This run uses the IHP SG13G2 PDK with a modified .lib file. The gates' delay, capacitance and power values were changed, so the results differ from those of the original IHP SG13G2. The other PDK files (.lef, .gds, wire RC) are unchanged.

===== config.mk =====
export PLATFORM = ihp-sg13g2
export DESIGN_NAME = block_assembler
export DESIGN_NICKNAME = d
export VERILOG_FILES = /design/src/rtl/block_assembler.sv
export SDC_FILE = /design/constraint.sdc
export NUM_CORES = 1
export LEC_CHECK = 0
export BUFFER_PORTS_ARGS = -buffer_cell sg13g2_buf_2
export CAP_MARGIN = 20
export CORE_ASPECT_RATIO = 0.75
export CORE_UTILIZATION = 46
export DETAILED_ROUTE_END_ITERATION = 16
export GPL_TIMING_DRIVEN = 0
export LIB_FILES = /design/modified/sg13g2_stdcell_typ_1p20V_25C.lib
export PLACE_DENSITY = 0.84
export SYNTH_ARGS = -nofsm -noshare
export SYNTH_HDL_FRONTEND = slang
export SYNTH_SLANG_ARGS = --single-unit

===== constraint.sdc =====
create_clock -name clk -period 2.21 [get_ports clk]
set_input_delay 0.221 -clock clk [delete_from_list [all_inputs] [get_ports clk]]
set_output_delay 0.221 -clock clk [all_outputs]
set_load 0.1 [all_outputs]

===== src/rtl/block_assembler.sv =====
// Packs WORD_W-bit bus words into one WORDS-word block tagged as key or data.
// Optional BYTE_SWAP_EN byte-reverses each accepted word before it is stored.
module block_assembler #(
  parameter int unsigned WORD_W = 32,
  parameter int unsigned WORDS  = 4
) (
  input  logic                      clk,
  input  logic                      rst,
  input  logic [WORD_W-1:0]         word_in,
  input  logic                      word_valid,
  input  logic                      word_type,
  output logic                      word_ready,
  input  logic                      flush,
  output logic [WORD_W*WORDS-1:0]   block_out,
  output logic                      block_type,
  output logic                      block_valid,
  input  logic                      block_ready,
  output logic [2:0]                word_count,
  output logic                      type_err
);

  localparam int unsigned BLOCK_W = WORD_W * WORDS;

  typedef enum logic [1:0] {StIdle, StFill, StFull} state_e;

  state_e             state_q, state_d;
  logic [2:0]         count_q, count_d;
  logic               type_q, type_d;
  logic               err_q, err_d;
  logic [BLOCK_W-1:0] block_q, block_d;

  logic               accept;
  logic               wr_en;
  logic [2:0]         wr_idx;
  logic [WORD_W-1:0]  word_s;

`ifdef BYTE_SWAP_EN
  always_comb begin
    word_s = '0;
    for (int unsigned b = 0; b < WORD_W / 8; b++) begin
      word_s[b*8 +: 8] = word_in[WORD_W-8-b*8 +: 8];
    end
  end
`else
  assign word_s = word_in;
`endif

  assign accept = word_valid & word_ready;

  // State register
  always_ff @(posedge clk or posedge rst) begin
    if (rst) begin
      state_q <= StIdle;
      count_q <= '0;
      type_q  <= 1'b0;
      err_q   <= 1'b0;
      block_q <= '0;
    end else begin
      state_q <= state_d;
      count_q <= count_d;
      type_q  <= type_d;
      err_q   <= err_d;
      block_q <= block_d;
    end
  end

  // Next-state logic
  always_comb begin
    state_d = state_q;
    count_d = count_q;
    type_d  = type_q;
    err_d   = 1'b0;
    wr_en   = 1'b0;
    wr_idx  = '0;
    if (flush) begin
      state_d = StIdle;
      count_d = '0;
    end else begin
      unique case (state_q)
        StIdle: begin
          if (accept) begin
            wr_en   = 1'b1;
            type_d  = word_type;
            count_d = 3'd1;
            state_d = StFill;
          end
        end
        StFill: begin
          if (accept) begin
            wr_en = 1'b1;
            if (word_type == type_q) begin
              wr_idx  = count_q;
              count_d = count_q + 3'd1;
              if (count_q == 3'(WORDS - 1)) state_d = StFull;
            end else begin
              // Abandon the partial block; the new word starts a fresh one.
              err_d   = 1'b1;
              type_d  = word_type;
              count_d = 3'd1;
            end
          end
        end
        StFull: begin
          if (block_ready) begin
            if (accept) begin
              wr_en   = 1'b1;
              type_d  = word_type;
              count_d = 3'd1;
              state_d = StFill;
            end else begin
              count_d = '0;
              state_d = StIdle;
            end
          end
        end
        default: begin
          state_d = StIdle;
          count_d = '0;
        end
      endcase
    end
  end

  // Word k lands MSW-first
  always_comb begin
    block_d = block_q;
    if (wr_en) begin
      for (int unsigned k = 0; k < WORDS; k++) begin
        if (wr_idx == 3'(k)) block_d[BLOCK_W-1-k*WORD_W -: WORD_W] = word_s;
      end
    end
  end

  // Outputs
  always_comb begin
    word_ready  = 1'b0;
    if (!flush) word_ready = (state_q == StFull) ? block_ready : 1'b1;
    block_valid = (state_q == StFull);
    block_out   = block_q;
    block_type  = type_q;
    word_count  = count_q;
    type_err    = err_q;
  end

endmodule

===== ihp-sg13g2_excerpts/config.mk =====
# Some lines of ihp-sg13g2/config.mk
# A value set with ?= is a default, which the design's own settings replace.
export DONT_USE_CELLS += \
sg13g2_lgcp_1 \
sg13g2_sighold \
sg13g2_slgcp_1 \
sg13g2_dfrbp_2
export CORE_MARGIN ?= 17.5
export PLACE_DENSITY ?= 0.65
export MIN_ROUTING_LAYER    ?= Metal2
export MAX_ROUTING_LAYER    ?= Metal5

===== ihp-sg13g2_excerpts/tech.lef =====
# Some lines of ihp-sg13g2/lef/sg13g2_tech.lef
LAYER Metal1
  TYPE ROUTING ;
  DIRECTION HORIZONTAL ;
  PITCH 0.42 ;
  WIDTH 0.16 ;
END Metal1
LAYER Metal2
  TYPE ROUTING ;
  DIRECTION VERTICAL ;
  PITCH 0.48 ;
  WIDTH 0.20 ;
END Metal2
LAYER Metal3
  TYPE ROUTING ;
  DIRECTION HORIZONTAL ;
  PITCH 0.42 ;
  WIDTH 0.20 ;
END Metal3
LAYER Metal4
  TYPE ROUTING ;
  DIRECTION VERTICAL ;
  PITCH 0.48 ;
  WIDTH 0.20 ;
END Metal4
LAYER Metal5
  TYPE ROUTING ;
  DIRECTION HORIZONTAL ;
  PITCH 0.42 ;
  WIDTH 0.20 ;
END Metal5
# Some lines of ihp-sg13g2/lef/sg13g2_stdcell.lef
SITE CoreSite
  CLASS CORE ;
  SIZE 0.48 BY 3.78 ;
END CoreSite

===== ihp-sg13g2_excerpts/setRC.tcl =====
# Some lines of ihp-sg13g2/setRC.tcl
# kohm/um and pF/um, for estimates until the routed wires are extracted.
set_layer_rc -layer Metal2 -resistance 2.53519E-03 -capacitance 1.69121E-04
set_layer_rc -layer Metal3 -resistance 1.54329E-03 -capacitance 1.82832E-04
set_layer_rc -layer Metal4 -resistance 6.31424E-04 -capacitance 1.66454E-04
set_layer_rc -layer Metal5 -resistance 6.84051E-04 -capacitance 8.57431E-05
set_wire_rc -signal -resistance 2.07259E-03 -capacitance 1.73072E-04
set_wire_rc -clock -resistance 2.48603E-03 -capacitance 1.44812E-04

===== ihp-sg13g2_excerpts/modified/cells.lib =====
/* modified .lib: these are not the original PDK's values */
/* Excerpt of the modified library that the flow read. Cells: for some kinds of gate, the type with
   the most total area after synthesis of run 1. It also covers part of the worst setup path after
   synthesis of run 1. Delay tables are given for some arcs of that path, cut to the rows and
   columns near its slews and loads. Of an arc's conditions, only those that set its delay on the
   path are kept. Further tables are examples, with their first few index points only. Everything
   else is left out. */
/* /design/modified/sg13g2_stdcell_typ_1p20V_25C.lib (modified) */
library (sg13g2_stdcell_typ_1p20V_25C) {
  delay_model : table_lookup;
  capacitive_load_unit (1,pf);
  leakage_power_unit : "1pW";
  time_unit : "1ns";
  voltage_unit : "1V";
  nom_voltage : 1.2;
  power_lut_template (POWER_7x7ds1) {
    variable_1 : input_transition_time;
    variable_2 : total_output_net_capacitance;
  }
  lu_table_template (TIMING_DELAY_7x7ds1) {
    variable_1 : input_net_transition;
    variable_2 : total_output_net_capacitance;
  }
  power_lut_template (passive_POWER_7x1ds1) {
    variable_1 : input_transition_time;
  }
  cell (sg13g2_a21oi_1) {
    area : 9.072;
    cell_leakage_power : 151.11;
    pin (Y) {
      direction : "output";
      function : "!((A1*A2)+B1)";
      timing () {
        related_pin : "A1";
        timing_sense : negative_unate;
        timing_type : combinational;
        cell_rise (TIMING_DELAY_7x7ds1) {
          index_1 ("0.0186, 0.0966, 0.174");
          index_2 ("0.001, 0.0234");
          values ( \
            "0.0262697, 0.100074", \
            "0.0406828, 0.118251", \
            "0.0485725, 0.133533" \
          );
        }
      }
    }
    pin (A1) {
      direction : "input";
      capacitance : 0.00250155;
      rise_capacitance : 0.00247831;
      fall_capacitance : 0.00252479;
    }
    pin (A2) {
      direction : "input";
      capacitance : 0.00253108;
      rise_capacitance : 0.00256953;
      fall_capacitance : 0.00249262;
    }
    pin (B1) {
      direction : "input";
      capacitance : 0.00238898;
      rise_capacitance : 0.0024475;
      fall_capacitance : 0.00233047;
    }
  }
  cell (sg13g2_and2_1) {
    area : 9.072;
    cell_leakage_power : 114.216;
    pin (X) {
      direction : "output";
      function : "(A*B)";
      timing () {
        related_pin : "A";
        timing_sense : positive_unate;
        timing_type : combinational;
        cell_rise (TIMING_DELAY_7x7ds1) {
          index_1 ("0.0186, 0.0966, 0.174");
          index_2 ("0.001, 0.0234, 0.039");
          values ( \
            "0.052375, 0.106715, 0.14124", \
            "0.0778049, 0.132914, 0.167379", \
            "0.0944927, 0.150254, 0.184898" \
          );
        }
      }
    }
    pin (A) {
      direction : "input";
      capacitance : 0.00266969;
      rise_capacitance : 0.00267159;
      fall_capacitance : 0.00266778;
    }
    pin (B) {
      direction : "input";
      capacitance : 0.00266293;
      rise_capacitance : 0.00271897;
      fall_capacitance : 0.00260688;
    }
  }
  cell (sg13g2_buf_8) {
    area : 23.5872;
    cell_leakage_power : 533.371;
    pin (X) {
      direction : "output";
      function : "A";
      timing () {
        related_pin : "A";
        timing_sense : positive_unate;
        timing_type : combinational;
        cell_rise (TIMING_DELAY_7x7ds1) {
          index_1 ("0.174, 0.3294, 0.6408");
          index_2 ("0.001, 0.1872");
          values ( \
            "0.0922553, 0.15152", \
            "0.119998, 0.182744", \
            "0.15825, 0.228449" \
          );
        }
      }
      internal_power () {
        related_pin : "A";
        rise_power (POWER_7x7ds1) {
          index_1 ("0.0186, 0.0966, 0.174");
          index_2 ("0.001, 0.1872, 0.312");
          values ( \
            "0.0265723, 0.0296114, 0.0297651", \
            "0.0260489, 0.0281518, 0.0288789", \
            "0.026376, 0.0277116, 0.0278777" \
          );
        }
      }
    }
    pin (A) {
      direction : "input";
      capacitance : 0.0099363;
      rise_capacitance : 0.0101023;
      fall_capacitance : 0.00977036;
    }
  }
  cell (sg13g2_dfrbpq_1) {
    area : 48.9888;
    cell_leakage_power : 423.728;
    pin (Q) {
      direction : "output";
      function : "IQ";
      timing () {
        related_pin : "CLK";
        timing_sense : non_unate;
        timing_type : rising_edge;
        cell_rise (TIMING_DELAY_7x7ds1) {
          index_1 ("0.0186, 0.0966, 0.174");
          index_2 ("0.0648, 0.108");
          values ( \
            "0.296333, 0.40153", \
            "0.329688, 0.434955", \
            "0.352151, 0.457385" \
          );
        }
      }
    }
    pin (CLK) {
      direction : "input";
      capacitance : 0.00252041;
      rise_capacitance : 0.00270211;
      fall_capacitance : 0.00230842;
      internal_power () {
        rise_power (passive_POWER_7x1ds1) {
          index_1 ("0.0186, 0.0966");
          values ( \
            "0.00673855, 0.0065029" \
          );
        }
      }
    }
    pin (D) {
      direction : "input";
      capacitance : 0.00129185;
      rise_capacitance : 0.00128267;
      fall_capacitance : 0.00130105;
    }
    pin (RESET_B) {
      direction : "input";
      capacitance : 0.00462886;
      rise_capacitance : 0.0046379;
      fall_capacitance : 0.00462133;
    }
    ff (IQ,IQN) {
      clear : "RESET_B'";
      clocked_on : "CLK";
      next_state : "D";
    }
  }
  cell (sg13g2_inv_1) {
    area : 5.4432;
    cell_leakage_power : 71.1936;
    pin (Y) {
      direction : "output";
      function : "!(A)";
      timing () {
        related_pin : "A";
        timing_sense : negative_unate;
        timing_type : combinational;
        cell_rise (TIMING_DELAY_7x7ds1) {
          index_1 ("0.0186, 0.0966");
          index_2 ("0.001, 0.0234, 0.039");
          values ( \
            "0.0166574, 0.0687665, 0.103791", \
            "0.0322651, 0.103177, 0.139597" \
          );
        }
      }
    }
    pin (A) {
      direction : "input";
      capacitance : 0.00318287;
      rise_capacitance : 0.00324031;
      fall_capacitance : 0.00312544;
    }
  }
  cell (sg13g2_mux2_1) {
    area : 18.144;
    cell_leakage_power : 283.29;
    pin (X) {
      direction : "output";
      function : "(!S*A0)+(S*A1)";
      timing () {
        related_pin : "S";
        timing_sense : negative_unate;
        timing_type : combinational;
        when : "(A0 * !A1)";
        cell_fall (TIMING_DELAY_7x7ds1) {
          index_1 ("0.0186, 0.0966");
          index_2 ("0.001, 0.0234, 0.039");
          values ( \
            "0.0776199, 0.114623, 0.134854", \
            "0.0963155, 0.133278, 0.153578" \
          );
        }
      }
      internal_power () {
        related_pin : "S";
        rise_power (POWER_7x7ds1) {
          index_1 ("0.0186, 0.0966, 0.174");
          index_2 ("0.001, 0.0234");
          values ( \
            "0.00789679, 0.00822791", \
            "0.00781732, 0.00813166", \
            "0.00779018, 0.00804292" \
          );
        }
      }
    }
    pin (A0) {
      direction : "input";
      capacitance : 0.00247469;
      rise_capacitance : 0.00251248;
      fall_capacitance : 0.00243689;
    }
    pin (A1) {
      direction : "input";
      capacitance : 0.0025673;
      rise_capacitance : 0.00260494;
      fall_capacitance : 0.00252966;
    }
    pin (S) {
      direction : "input";
      capacitance : 0.00449478;
      rise_capacitance : 0.00453597;
      fall_capacitance : 0.00445359;
    }
  }
  cell (sg13g2_nand2_2) {
    area : 10.8864;
    pin (Y) {
      direction : "output";
      function : "!(A*B)";
      timing () {
        related_pin : "B";
        timing_sense : negative_unate;
        timing_type : combinational;
        cell_fall (TIMING_DELAY_7x7ds1) {
          index_1 ("0.174, 0.3294");
          index_2 ("0.001, 0.0468");
          values ( \
            "0.0721408, 0.205737", \
            "0.0891865, 0.258571" \
          );
        }
      }
    }
    pin (A) {
      direction : "input";
      capacitance : 0.00643036;
      rise_capacitance : 0.00653685;
      fall_capacitance : 0.00632388;
    }
    pin (B) {
      direction : "input";
      capacitance : 0.0065701;
      rise_capacitance : 0.00684516;
      fall_capacitance : 0.00629504;
    }
  }
  cell (sg13g2_nand2b_1) {
    area : 9.072;
    cell_leakage_power : 126.046;
    pin (Y) {
      direction : "output";
      function : "!(!A_N*B)";
    }
    pin (A_N) {
      direction : "input";
      capacitance : 0.00257851;
      rise_capacitance : 0.00261291;
      fall_capacitance : 0.0025441;
    }
    pin (B) {
      direction : "input";
      capacitance : 0.00347918;
      rise_capacitance : 0.00361527;
      fall_capacitance : 0.0033431;
    }
  }
  cell (sg13g2_nor2b_1) {
    area : 9.072;
    cell_leakage_power : 181.059;
    pin (Y) {
      direction : "output";
      function : "!(A+!B_N)";
    }
    pin (A) {
      direction : "input";
      capacitance : 0.00312812;
      rise_capacitance : 0.0032072;
      fall_capacitance : 0.00304905;
    }
    pin (B_N) {
      direction : "input";
      capacitance : 0.00242455;
      rise_capacitance : 0.00245686;
      fall_capacitance : 0.00239224;
    }
  }
  cell (sg13g2_nor4_2) {
    area : 21.7728;
    pin (Y) {
      direction : "output";
      function : "!(A+B+C+D)";
      timing () {
        related_pin : "C";
        timing_sense : negative_unate;
        timing_type : combinational;
        cell_rise (TIMING_DELAY_7x7ds1) {
          index_1 ("0.0966, 0.174");
          index_2 ("0.001, 0.0468, 0.078");
          values ( \
            "0.102497, 0.34944, 0.51409", \
            "0.116661, 0.371056, 0.535919" \
          );
        }
      }
    }
    pin (A) {
      direction : "input";
      capacitance : 0.006162;
      rise_capacitance : 0.00609081;
      fall_capacitance : 0.00623318;
    }
    pin (B) {
      direction : "input";
      capacitance : 0.00611736;
      rise_capacitance : 0.0060988;
      fall_capacitance : 0.00613592;
    }
    pin (C) {
      direction : "input";
      capacitance : 0.0060691;
      rise_capacitance : 0.00609916;
      fall_capacitance : 0.00603905;
    }
    pin (D) {
      direction : "input";
      capacitance : 0.00592135;
      rise_capacitance : 0.00611899;
      fall_capacitance : 0.00572371;
    }
  }
  cell (sg13g2_o21ai_1) {
    area : 9.072;
    cell_leakage_power : 162.099;
    pin (Y) {
      direction : "output";
      function : "!((A1+A2)*B1)";
      timing () {
        related_pin : "A1";
        timing_sense : negative_unate;
        timing_type : combinational;
        cell_rise (TIMING_DELAY_7x7ds1) {
          index_1 ("0.0186, 0.0966, 0.174");
          index_2 ("0.001, 0.0234");
          values ( \
            "0.0427786, 0.143121", \
            "0.0610229, 0.16386", \
            "0.0728858, 0.18161" \
          );
        }
      }
    }
    pin (A1) {
      direction : "input";
      capacitance : 0.00370871;
      rise_capacitance : 0.0038106;
      fall_capacitance : 0.00360681;
    }
    pin (A2) {
      direction : "input";
      capacitance : 0.00367466;
      rise_capacitance : 0.00388029;
      fall_capacitance : 0.00346903;
    }
    pin (B1) {
      direction : "input";
      capacitance : 0.00353059;
      rise_capacitance : 0.00362958;
      fall_capacitance : 0.0034316;
    }
  }
  cell (sg13g2_xnor2_1) {
    area : 14.5152;
    cell_leakage_power : 157.761;
    pin (Y) {
      direction : "output";
      function : "!(A^B)";
      timing () {
        related_pin : "B";
        timing_sense : non_unate;
        timing_type : combinational;
        cell_rise (TIMING_DELAY_7x7ds1) {
          index_1 ("0.3294, 0.6408");
          index_2 ("0.001, 0.0234");
          values ( \
            "0.104315, 0.276343", \
            "0.133351, 0.358196" \
          );
        }
      }
    }
    pin (A) {
      direction : "input";
      capacitance : 0.00539692;
      rise_capacitance : 0.00542878;
      fall_capacitance : 0.00536506;
    }
    pin (B) {
      direction : "input";
      capacitance : 0.00488478;
      rise_capacitance : 0.00490523;
      fall_capacitance : 0.00486433;
    }
  }
}

The following results are with the modified .lib, not the original.
Word-level counts from Yosys, hierarchy flattened:

Cells that the tools add are included.

* memory bits (read-only): 0
* logic and storage cells: 71
* register bits after elaboration: 135
* memories kept: 0
* bits in latches: 0
* RAM bits: 0

* multiplexer cells: 34
* add/subtract/negate cells: 1
* magnitude comparators: 0
* div/mod/pow operators: 0
* shift operators: 0
* reduce and logical (&&, ||, !) cells: 11
* bitwise gates (word level): 2
* equality and inequality tests: 15
* multiply operators: 0

Operators with widths (count)
* $mux 3: 9
* $mux 1: 15
* $mux 2: 6
* $ne 3x3->1 const B: 4
* $reduce_and 5->1: 2
* $eq 3x2->1 const B: 3
* $pmux 3 s3: 1
* $reduce_and 2->1: 4
* $pmux 2 s3: 1
* $ne 2x2->1 const B: 2
* $add 3x1->3 const B: 1
* $eq 3x1->1 const B: 1
* $logic_not 3->1: 1
* $ne 3x2->1 const B: 1
* $pmux 1 s3: 1
* $reduce_and 3->1: 1
* $reduce_bool 3->1: 1
* $eq 2x1->1 const B: 1
* $eq 2x2->1 const B: 1
* $logic_not 2->1: 1
* $ne 2x1->1 const B: 1
* $pmux 1 s2: 1
* $reduce_or 2->1: 1
* $and 1x1->1: 1
* 2 further kinds: 2

Logic depth before layout (Yosys ltp):

Gate-level depths: netlist of run 1.

* depth after elaboration: 9
* depth in mapped cells: 6
* mapped depth without buffers: 4

Worst setup path after synthesis of run 1:

No wires, ideal clock.

* kind: register -> register
* from: register type_q (netlist: block_type)
* to: register block_q[64] (netlist: block_out[64])
* required time: 2.106 ns
* cell stages (with the launch flop): 6
* setup time: 0.104 ns
* path slack: 0.792 ns
* arrival time: 1.313 ns
* cells stage by stage: dfrbpq_1 > xnor2_1 > nand2_2 > nor4_2 > buf_8 > mux2_1

* cells in the longest elaborated chain, start to end: 7

RTL lines
* start, declared: line 28 `logic type_q, type_d;`
* start signal, assigned: line 61 `type_q <= type_d;`
* $eq 1x1->1: line 91 `if (word_type == type_q) begin`
* $mux 3: line 91
* $mux 3: line 89 `if (accept) begin`
* $mux 3: line 79 `unique case (state_q)`
* $mux 3: line 75 `if (flush) begin`
* $eq 3x1->1: line 129 `if (wr_idx == 3'(k)) block_d[BLOCK_W-1-k*WORD_W -: WORD_W] = word_s;`
* $reduce_and 2->1 (no line)
* end signal, assigned: line 63 `block_q <= block_d;`
* end, declared: line 30 `logic [BLOCK_W-1:0] block_q, block_d;`

Every way passes these cells.
A chain may end at the register's enable or synchronous reset.

Worst setup path after layout of run 1:

* from: register state_q[0]
* to: register block_q[74] (netlist: block_out[74])

* cells in the longest elaborated chain, start to end: 9
* elaborated cells on any way between the ends: 16

RTL lines
* start, declared: line 26 `state_e state_q, state_d;`
* start signal, assigned: line 53 `state_q <= StIdle;`
* start signal, assigned: line 59 `state_q <= state_d;`
* $eq 2x2->1: line 79, 137
* $mux 1 (2 in a row): line 137 `if (!flush) word_ready = (state_q == StFull) ? block_ready : 1'b1;`
* $and 1x1->1: line 48 `assign accept = word_valid & word_ready;`
* $mux 1 / $mux 3 (equally long branches): line 81, 89, 105
* $mux 1 / $mux 3 (equally long branches): line 104, 79
* $pmux 1 s2 / $mux 3 (equally long branches): line 79, 75
* $mux 1 / $eq 3x1->1 (equally long branches): line 75, 129
* $reduce_and 2->1 (no line) (*)

Every way passes the cells marked *; elsewhere a longest branch is shown, timed or not.

Use of the excerpt's cells after synthesis of run 1:

Cells by type
* dfrbpq_1: count 135, area 6613.5 µm²
* mux2_1: count 126, area 2286.1 µm²
* buf_8: count 3, area 70.8 µm²
* nand2b_1: count 7, area 63.5 µm²
* nor2b_1: count 5, area 45.4 µm²
* o21ai_1: count 5, area 45.4 µm²
* a21oi_1: count 4, area 36.3 µm²
* nor4_2: count 1, area 21.8 µm²
* xnor2_1: count 1, area 14.5 µm²
* nand2_2: count 1, area 10.9 µm²
* and2_1: count 1, area 9.1 µm²
* inv_1: count 1, area 5.4 µm²
* types not in the excerpt (10): count 32, area 310.3 µm²
* total: count 322, area 9532.9 µm²

Cell delays on the worst setup path before layout of run 1:

No wires, ideal clock.

* kind: register -> register
* launch clock arrival: 0.0000 ns

Arcs
* dfrbpq_1: pins CLK -> Q, edges rise -> rise, slew at the input 0.0000 ns, load 0.1074 pF, cell delay 0.3921 ns, output arrival 0.3921 ns
* xnor2_1: pins B -> Y, edges rise -> rise, slew at the input 0.3871 ns, load 0.0170 pF, cell delay 0.2395 ns, output arrival 0.6316 ns
* nand2_2: pins B -> Y, edges rise -> fall, slew at the input 0.2006 ns, load 0.0220 pF, cell delay 0.1390 ns, output arrival 0.7706 ns
* nor4_2: pins C -> Y, edges fall -> rise, slew at the input 0.1453 ns, load 0.0394 pF, cell delay 0.3222 ns, output arrival 1.0928 ns
* buf_8: pins A -> X, edges rise -> rise, slew at the input 0.3505 ns, load 0.0454 pF, cell delay 0.1377 ns, output arrival 1.2305 ns
* mux2_1: pins S -> X, edges rise -> fall, slew at the input 0.0386 ns, load 0.0013 pF, cell delay 0.0829 ns, output arrival 1.3134 ns

* arrival time: 1.3134 ns
* required time: 2.1055 ns
* path slack: 0.7921 ns

The following results are with the modified .lib, not the original.
==> impl_results.md, run 1 <==
- Clk sinks: 135
- Fin crit period: 1499 ps
- CTS Buffer Depth: 3
- R2r worst-path depth: 6
- Crit Path Category: flip-flop to flip-flop
- H-Tree Depth: 5
- Status: finished with violations
- Yosys top cell area share: 0.6938
- Maximum clock rate: 0.6670 GHz
- Vias per cell: 6.017
- Crit path DAT: between 1500 and 2000 ps
- Synth area leaders: dfrbpq_1 (69%), mux2_1 (24%), buf_8 (0.74%)
- Final hold violations: 0
- # setup viols final: 0
- Xor and xnor area share after synthesis: 0.001523
- Register area: 6613 um^2
- IO buf count: about 170
- Slew margin rel.: 0.8275
- Clk Latency, worst-skew pair: ~290 ps
- Setup ws final: 710.7 ps
- First-pass GRT wire length: 31400 um
- Clk_skew: 7.342 ps
- FF+latch count, synth: 135
- DP Wirelength: 16000 um
- Core ar.: 20030 um^2
- CTS resizes: 0
- Post-synthesis sequential area ratio: 0.6938
- Share of cells above drive strength 1: 0.3959
- Max VDD drop: between 2 and 3 mV
- TritonCTS clock tree: built
- Top_reg_cell synth: dfrbpq_1
- Cell leakage power: 435.6 nW
- Clk slew on worst S/H paths: ~20 ps
- Hold Path Depth: 2
- Mapped Area: 9533 um^2
- Post-synthesis mux area share: 0.2461
- Dpl ws: 634.5 ps
- Post-CTS Hold Buffers: 0
- Failing checks: max-fanout violations
- Die Y: 159.7 um
- Gr usage total: 0.08819
- Crit path capture type: flip-flop
- Post-route clock period utilization: 0.6784
- DR vias: 3526
- Largest net degree at the start of global routing: 17
- Complex-gate fraction of the synthesized area: 0.01123
- Actual slew at the worst max-slew pin: 432.6 ps
- Synth Area per Inst: a little under 30 um^2
- Wirelength per Cell: about 36 um
- Synth unique cells: 22
- CP Max Fanout: 8
- Layout Nets: between 600 and 700
- FILL cells: roughly 900
- Die Footprint: about 32000 um^2
- Largest area contributor in the netlist: dfrbpq_1
- Detailed Route WL: 21260 um
- Initial antenna violation count: 0
- Post-Layout Inst Area: 12910 um^2
- TritonCTS Buffers: just under 50
- Final slew viol count: 0
- Die width: roughly 200 um
- Pre-Repair DR Iteration Count: 4
- Tap cells: 0
- Max-fanout violation count: 1
- Critical Path Start Type: flip-flop
- Most numerous cell in the Yosys netlist: dfrbpq_1
- Cell Pwr Density: approximately 480 nW/um^2
- GPL Wtd Cong: around 0.52
- Rows: 32
- Synth Instances: 322
- Grt total ovfl: 0
- Post-Place Cell Area: about 11000 um^2
- Post-CTS setup buffers: 0
- Hold crit path type: primary input to flip-flop
- Max-cap violations: 0
- Vias in the first global route: 3909
- Final ANT Viol Nets: 0
- Area delta synth->final: 35.42%
- Fin cells: 586
- Syn Nets: 360
- Simple-Gate Fraction of Synth Area: 0.03064
- Critical path required time: between 2000 and 2500 ps
- List of most frequent post-synthesis cells: dfrbpq_1 (135), mux2_1 (126), buf_1 (9)
- Largest family of logic cells by synthesized area: multiplexers
- Synth warn: 1
- Placed cell count: between 500 and 600
- Multi-input gate area: 2760 um^2
- Initial DRC Count: 93
- Root buffer cell: buf_8
- RSZ-0062 raised after global routing: no
- I/O Pins: approximately 170
- Initial Util: 0.4759
- DRC errors left: 0
- Antenna diodes: 0
[registers in the layout, summed over array words and instances (netlist names)]
| signal | count |
|---|---|
| block_out | 128 |
| word_count | 3 |
| state_q | 2 |
| block_type | 1 |
| type_err | 1 |
[per-layer routing]
layer | vias to the layer above | wire [um] | track usage
Metal1 | 1787 | - | -
Metal2 | 1702 | 11320 | 0.2134
Metal3 | 37 | 9744 | 0.1451
Metal5 | - | 0 | 0
Metal4 | 0 | 194 | 0
[stage by stage]
step	hold slack, ps	TNS, ps	utilization	power [mW]
finish	71.19	0	0.6445	6.225
global route	34.60	0	0.6445	6.450
CTS	56.42	0	0.6445	6.251
detailed placement	233.2	0	0.5668	3.750
global placement	232.7	-57130	0.5538	3.731
floorplan	295.7	0	-	3.457
[critical path, stage by stage, from the launching register on]
cell      delay (ps)
dfrbpq_1         230
nor2b_1          160
nand2b_1         180
nor4_2           380
buf_8            140
buf_1            190
mux2_1           120
[power by group]
group | switching (mW) | internal [mW]
sequential | 0.100 | 2.24
clock | 0.922 | 1.57
combinational | 1.15 | 0.249
[worst paths after layout]
path | slack [ps] | startpoint | endpoint
max | 710 | state_q[0] | block_out[74]
min in group asynchronous | 350 | rst | block_out[83]
max reg2reg | 710 | state_q[0] | block_out[74]
max in group asynchronous | 1430 | rst | block_out[18]
min reg2reg | 240 | block_out[115] | block_out[115]
min | 70 | word_in[21] | block_out[53]
[cells by family (layout without fill, tap and decap cells)]
group | after synthesis | after routing
xor gates and xnor gates | 1 | 1
DFF | 135 | 135
and+or+nand+nor | 31 | 31
buffers and inverters | 15 | 279
AOI/OAI and AO/OA | 11 | 11
muxes | 129 | 129
[cell type report]
cell class / instances / area share
plain buffers: 14 / 0.01195
multi-input cells: 172 / 0.2138
clock buffers: 56 / 0.1204
flip-flops and latches: 135 / 0.5123
inverters: 1 / 0.0004216
repair buffers: 208 / 0.1411
[placed cells by master (no fill, tap or decap)]
master,instances
buf_2,174
and2_1,1
inv_1,1
nor4_2,1
nand2_1,3
nand3b_1,1
nor2b_1,5
nand2_2,1
a21oi_1,4
xnor2_1,1
nand2b_1,7
a21o_1,2
nor2_1,6
o21ai_1,5
buf_16,16
buf_8,36
mux2_2,3
dfrbpq_1,135
mux2_1,126
nor3_1,4
nor3_2,1
nor4_1,1
buf_1,52
Note: power is estimated with default switching activity, not from simulation.
==> run 2, diff against run 1 <==
==> constraint.sdc (replaced) <==
create_clock -name clk -period 1.2 [get_ports clk]
set_input_delay 0.12 -clock clk [delete_from_list [all_inputs] [get_ports clk]]
set_output_delay 0.12 -clock clk [all_outputs]
set_load 0.1 [all_outputs]
The following results are with the modified .lib, not the original.
==> run 2 against run 1 <==
Clock power up 84%. Flip-flop and latch count unchanged. Final cell count increased by 8.2%. Critical path type is now primary input to flip-flop. Clock-buffer cell count unchanged. Combinational power grew 89%. Global-route usage is 0.35 points higher. Highest routed layer unchanged. Hold slack lost 11 ps. Die area is the same. Final area increased by 5.8%. Total power up 86%. The flow still finishes with violations (max-fanout violations). Largest cell class unchanged. Critical path depth grew 4.
==> impl_results.md, run 2 (synthesized netlist as in run 1, its figures left out) <==
- Die width: 201.2 um (unchanged)
- Dpl ws: -299.3 ps (-933.8 ps)
- Layout Nets: 667 (+7.8%)
- Area delta synth->final: 43.30%
- Clk sinks: 135 (unchanged)
- Crit path capture type: flip-flop
- Crit path DAT: 1310 ps (-370 ps)
- Fin cells: 634 (+8.2%)
- Post-Place Cell Area: 11410 um^2 (+0.46%)
- TritonCTS clock tree: built
- Max VDD drop: 7.733 mV (+200%)
- Hold_ws: 60.36 ps (-10.83 ps)
- Maximum clock rate: 0.8933 GHz
- Metal3 wire len: 9925 um (+1.9%)
- Gr usage total: 0.09168 (+0.003491)
- Final ANT Viol Nets: 0 (unchanged)
- Cell leakage power: 423.6 nW (-2.7%)
- Setup ws final: 80.53 ps (-630.2 ps)
- Metal4 Usage GRT: 0.0006775 (+0.0006775)
- Post-route clock period utilization: 0.9329
- Placed cell count: 533 (+0.57%)
- IO buf count: 172 (unchanged)
- Fin crit period: approximately 1100 ps
- Die Y: 159.7 um (unchanged)
- CP Max Fanout: 8 (unchanged)
- Global Route Metal3 Usage: 0.1486 (+0.003491)
- Commonest non-fill, non-tap cell in the layout: buf_2
- Status: finished with violations
- Final slew viol count: 0 (unchanged)
- H-Tree Depth: 5 (unchanged)
- CTS Buffer Depth: 3 (unchanged)
- Initial Util: 0.4759 (unchanged)
- DP Wirelength: 15820 um (-1.1%)
- Clk slew on worst S/H paths: 20 ps (about the same)
- Cell Pwr Density: 845.9 nW/um^2 (+75%)
- Max-fanout violation count: 1 (unchanged)
- Slew margin rel.: 0.9280 (+0.1005)
- DRC errors left: 0 (unchanged)
- Tap cells: 0 (unchanged)
- Critical path required time: 1390 ps (-1010 ps)
- DR vias: 3721 (+5.5%)
- Vias per cell: 5.869 (-2.5%)
- Pre-Repair DR Iteration Count: 4 (unchanged)
- Hold crit path type: primary input to flip-flop
- Global routing Metal2 resource utilization: 0.2240 (+0.01057)
- Post-Layout Inst Area: 13660 um^2 (+5.8%)
- Detailed Route WL: 22120 um (+4.0%)
- # setup viols final: 0 (unchanged)
- First-pass GRT wire length: 32830 um (+4.6%)
- Wire length on Metal4: 380 um (+96%)
- Initial DRC Count: 188 (+100%)
- Clk_skew: 7.363 ps (+0.02096 ps)
- Root buffer cell: buf_8
- Die Footprint: 32130 um^2 (unchanged)
- Clk Latency, worst-skew pair: 290 ps (about the same)
- Largest net degree at the start of global routing: 17 (unchanged)
- RSZ-0062 raised after global routing: no
- Grt total ovfl: 0 (unchanged)
- GPL Wtd Cong: 0.5622 (+7.6%)
- Vias in the first global route: 4130 (+5.7%)
- Actual slew at the worst max-slew pin: 180.5 ps (-252.1 ps)
- Core ar.: 20030 um^2 (unchanged)
- Share of cells above drive strength 1: 0.4085 (+0.01261)
- Failing checks: max-fanout violations
- GR peak layer: Metal2
- Initial antenna violation count: 0 (unchanged)
- Metal2 wire length: 11820 um (+4.4%)
- Rows: 32 (unchanged)
- Max-cap violations: 0 (unchanged)
- Final hold violations: 0 (unchanged)
- Wirelength per Cell: 34.89 um (-3.8%)
- Most frequent cells in the layout: buf_2 (193), dfrbpq_1 (134), mux2_1 (126), buf_1 (42), buf_8 (37)
- I/O Pins: 173 (unchanged)
- Max reg flops: 128 (unchanged)
- TritonCTS Buffers: 49 (unchanged)
- Antenna diodes: 0 (unchanged)
- Critical Path Start Type: primary input
- Crit Path Category: primary input to flip-flop
## run 2: where the power goes
part	total [mW]	switching (mW)	internal (mW)
clock	4.59	1.70	2.88
combinational	2.65	2.14	0.510
sequential	4.32	0.195	4.13
## run 2: cell type report
type / count / area (um^2)
sequential: 135 / 6615
fill: 800 / 6370
multi-input combinational: 172 / 2769
timing repair buffer: 256 / 2531
clock buffer: 56 / 1555
buffer: 14 / 183.3
inverter: 1 / 7.258
## run 2: worst max-delay path, stage by stage
cell and delay (ps):
dlygate4sd3_1 280, buf_2 80, nand2b_2 130, nand2b_1 120, buf_1 80, nor4_2 90
buf_2 110, buf_8 70, buf_2 120, mux2_1 100
## run 2: worst paths after layout
check	startpoint	to	slack, ps	cells past startpoint
max reg2reg	block_type	block_out[87]	100	8
max	flush	block_out[87]	80	10
max in group asynchronous	rst	block_out[39]	560	7
min in group asynchronous	rst	block_out[24]	220	4
min reg2reg	block_out[20]	block_out[20]	240	1
min	block_ready	state_q[1]	60	4
## run 2: metrics by stage
step | power (mW) | util | setup TNS [ps]
floorplan | 6.358 | - | -8496
global placement | 6.855 | 0.5553 | -38320
detailed placement | 6.916 | 0.5695 | -13160
CTS | 11.57 | 0.6801 | 0
global route | 11.94 | 0.6820 | 0
finish | 11.56 | 0.6820 | 0
## run 2: timing repair
action / CTS / global route
endpoints found under the hold margin: 130 / 0
pin swaps: 2 / 1
setup endpoints to repair: 75 / 88
hold buffers: 35 / 0
setup buffers: 9 / 1
resized for setup: 3 / 13
## run 2: layer usage
layer   vias up  share of wire
Metal4        0          0.017
Metal3       76           0.45
Metal5        -              0
Metal1     1882              -
Metal2     1763           0.53
==> run 3, diff against run 2 <==
--- a/config.mk
+++ b/config.mk
@@ -12,6 +12,7 @@
 export DETAILED_ROUTE_END_ITERATION = 16
 export GPL_TIMING_DRIVEN = 0
 export LIB_FILES = /design/modified/sg13g2_stdcell_typ_1p20V_25C.lib
+export MAX_ROUTING_LAYER = Metal4
 export PLACE_DENSITY = 0.84
 export SYNTH_ARGS = -nofsm -noshare
 export SYNTH_HDL_FRONTEND = slang
The following results are with the modified .lib, not the original.
==> run 3 against run 2 <==
The flow still finishes with violations (max-fanout violations). Hold slack gained 3.1 ps. Setup slack lost 7.6 ps. Clock power is essentially flat. Non-clock buffer count is the same. Wire length grew 0.38%. First-iteration DRC count shrank 11%. Critical path depth is the same. Sequential power is essentially flat. Final cell count is the same. Clock skew is essentially flat. Sequential share of layout area is the same. Global-route usage grew 3.5 points. Critical path type unchanged. Critical endpoint is now block_out[93]. Largest cell class unchanged.
==> impl_results.md, run 3 (synthesized netlist as in run 1, its figures left out) <==
- Start of the worst register-to-register path: word_count[1]
- Crit path DAT: 1310 ps (about the same)
- Critical path required time: 1380 ps (about the same)
- Rows: 32 (unchanged)
- Crit Path Category: primary input to flip-flop
- GPL Wtd Cong: 0.7043 (+25%)
- Clk_skew: 7.277 ps (-0.08596 ps)
- Tap cells: 0 (unchanged)
- Max-cap violations: 0 (unchanged)
- R2r worst-path depth: 7 (-1)
- Setup ws final: 72.95 ps (-7.586 ps)
- Max VDD drop: 7.739 mV (about the same)
- CTS Buffer Depth: 3 (unchanged)
- CP most frequent cell: buf_2
- Final slew viol count: 0 (unchanged)
- Root buffer cell: buf_8
- Initial DRC Count: 167 (-11%)
- Pre-Repair DR Iteration Count: 4 (unchanged)
- FILL cells: 800 (unchanged)
- TritonCTS Buffers: 49 (unchanged)
- Cell Pwr Density: 846.8 nW/um^2 (+0.11%)
- Worst path bufs/invs: 6 (unchanged)
- Dpl ws: -299.3 ps (unchanged)
- Fin crit period: 1127 ps (+7.586 ps)
- Maximum clock rate: 0.8873 GHz (-0.67%)
- DRC errors left: 0 (unchanged)
- Hold_ws: 63.50 ps (+3.139 ps)
- TritonCTS clock tree: built
- Status: finished with violations
- Initial antenna violation count: 0 (unchanged)
- Wirelength per Cell: 35.03 um (+0.38%)
- Initial Util: 0.4759 (unchanged)
- Gr usage total: 0.1263 (+0.03467)
- Die Y: 159.7 um (unchanged)
- IO buf count: 172 (unchanged)
- Finished Core Util: 0.6820 (unchanged)
- Grt total ovfl: 0 (unchanged)
- Detailed Route WL: 22210 um (+0.38%)
- Die Footprint: 32130 um^2 (unchanged)
- Hold crit path type: primary input to flip-flop
- Stages on the worst setup path: 10 (unchanged)
- Area delta synth->final: 43.30% (unchanged)
- Crit path capture type: flip-flop
- CP Max Fanout: 8 (unchanged)
- Vias in the first global route: 4158 (+0.68%)
- I/O Pins: 173 (unchanged)
- Vias per cell: 5.890 (+0.35%)
- Overall power: 11.57 mW (+0.11%)
- Cell leakage power: 423.6 nW (unchanged)
- Largest net degree at the start of global routing: 17 (unchanged)
- DP Wirelength: 15820 um (unchanged)
- Clk slew on worst S/H paths: 20 ps (about the same)
- RR Endpoint: block_out[54]
- CP delay by family, top: buffers and inverters
- Layout Nets: 667 (unchanged)
- CP cell instances: dlygate4sd3_1 > buf_2 > nand2b_2 > nand2b_1 > buf_1 > nor4_2 > buf_2 > buf_8 > buf_2 > mux2_1
- Clk sinks: 135 (unchanged)
- Max-fanout violation count: 1 (unchanged)
- Largest stage delay, worst path: 280 ps (about the same)
- Share of cells above drive strength 1: 0.4085 (unchanged)
- Die width: 201.2 um (unchanged)
- Critical Path End: block_out[93]
- Slew margin rel.: 0.9280 (about the same)
- Post-route clock period utilization: 0.9392 (+0.006321)
- First-pass GRT wire length: 32890 um (+0.17%)
- H-Tree Depth: 5 (unchanged)
- Critical Path Start Type: primary input
- RSZ-0062 raised after global routing: yes
- DR vias: 3734 (+0.35%)
- Clk Latency, worst-skew pair: 290 ps (about the same)
- Failing checks: max-fanout violations
- Register area: 6615 um^2 (unchanged)
- Final hold violations: 0 (unchanged)
- Multi-input gate area: 2769 um^2 (unchanged)
- Antenna diodes: 0 (unchanged)
- Worst-path cell with the longest stage delay: dlygate4sd3_1
- Post-Layout Inst Area: 13660 um^2 (unchanged)
- R2R Setup Slk: 100 ps (about the same)
- # setup viols final: 0 (unchanged)
- Core ar.: 20030 um^2 (unchanged)
- Most frequent cells in the layout: buf_2 (193), dfrbpq_1 (134), mux2_1 (126), buf_1 (42), buf_8 (37)
- Commonest non-fill, non-tap cell in the layout: buf_2
- Actual slew at the worst max-slew pin: 180.6 ps (+0.1132 ps)
- Max reg flops: 128 (unchanged)
- Worst setup startpoint: flush
- Final ANT Viol Nets: 0 (unchanged)
- Post-Place Cell Area: 11410 um^2 (unchanged)
[run 3: cell counts in the layout (fill, tap and decap cells not counted)]
No cell type changed its count.
[run 3: worst min path at each step]
stage | startpoint | end | depth (start not counted) | slack (ps)
after floorplan | flush | state_q[0] | 3 | 200
final | block_ready | state_q[1] | 4 | 60
after detailed placement | block_out[65] | block_out[65] | 1 | 230
after global placement | block_out[6] | block_out[6] | 1 | 230
after CTS | block_ready | state_q[1] | 4 | 40
after global routing | block_ready | state_q[1] | 4 | 60
[run 3: worst register-to-register path, delay by kind of cell (launching register included)]
family        cells  stage delay, ps
simple gates      3             350
flops             1             210
buf+inv           3             340
mux               1              90
[run 3: final cells by class]
class                      instances  area share
sequential                       135      0.4843
multi-input combinational        172      0.2027
buffer                            14     0.01341
clock buffer                      56      0.1138
timing repair buffer             256      0.1853
inverter                           1   0.0005313
[run 3: through the flow]
| stage | setup TNS (ps) | cells |
|---|---|---|
| floorplan | -8496 | 322 |
| global placement | -38320 | 494 |
| detailed placement | -13160 | 533 |
| CTS | 0 | 633 |
| global route | -1.701 | 634 |
| finish | 0 | 634 |
[run 3: timing repair]
item,CTS,global route
endpoints found under the setup margin,75,88
hold buffers,35,0
endpoints found under the hold margin,130,0
setup buffers,9,1
gates resized for setup,3,13
pin swaps,2,1
[run 3: metal layers]
layer,vias to the layer above,track usage,wire (um)
Metal4,0,0.0006775,304
Metal3,64,0.1507,10050
Metal5,-,-,0
Metal1,1883,-,-
Metal2,1787,0.2218,11860
[run 3: power by group]
part	internal, mW	total, mW	switching, mW
combinational	0.510	2.65	2.14
sequential	4.12	4.32	0.199
clock	2.88	4.59	1.71
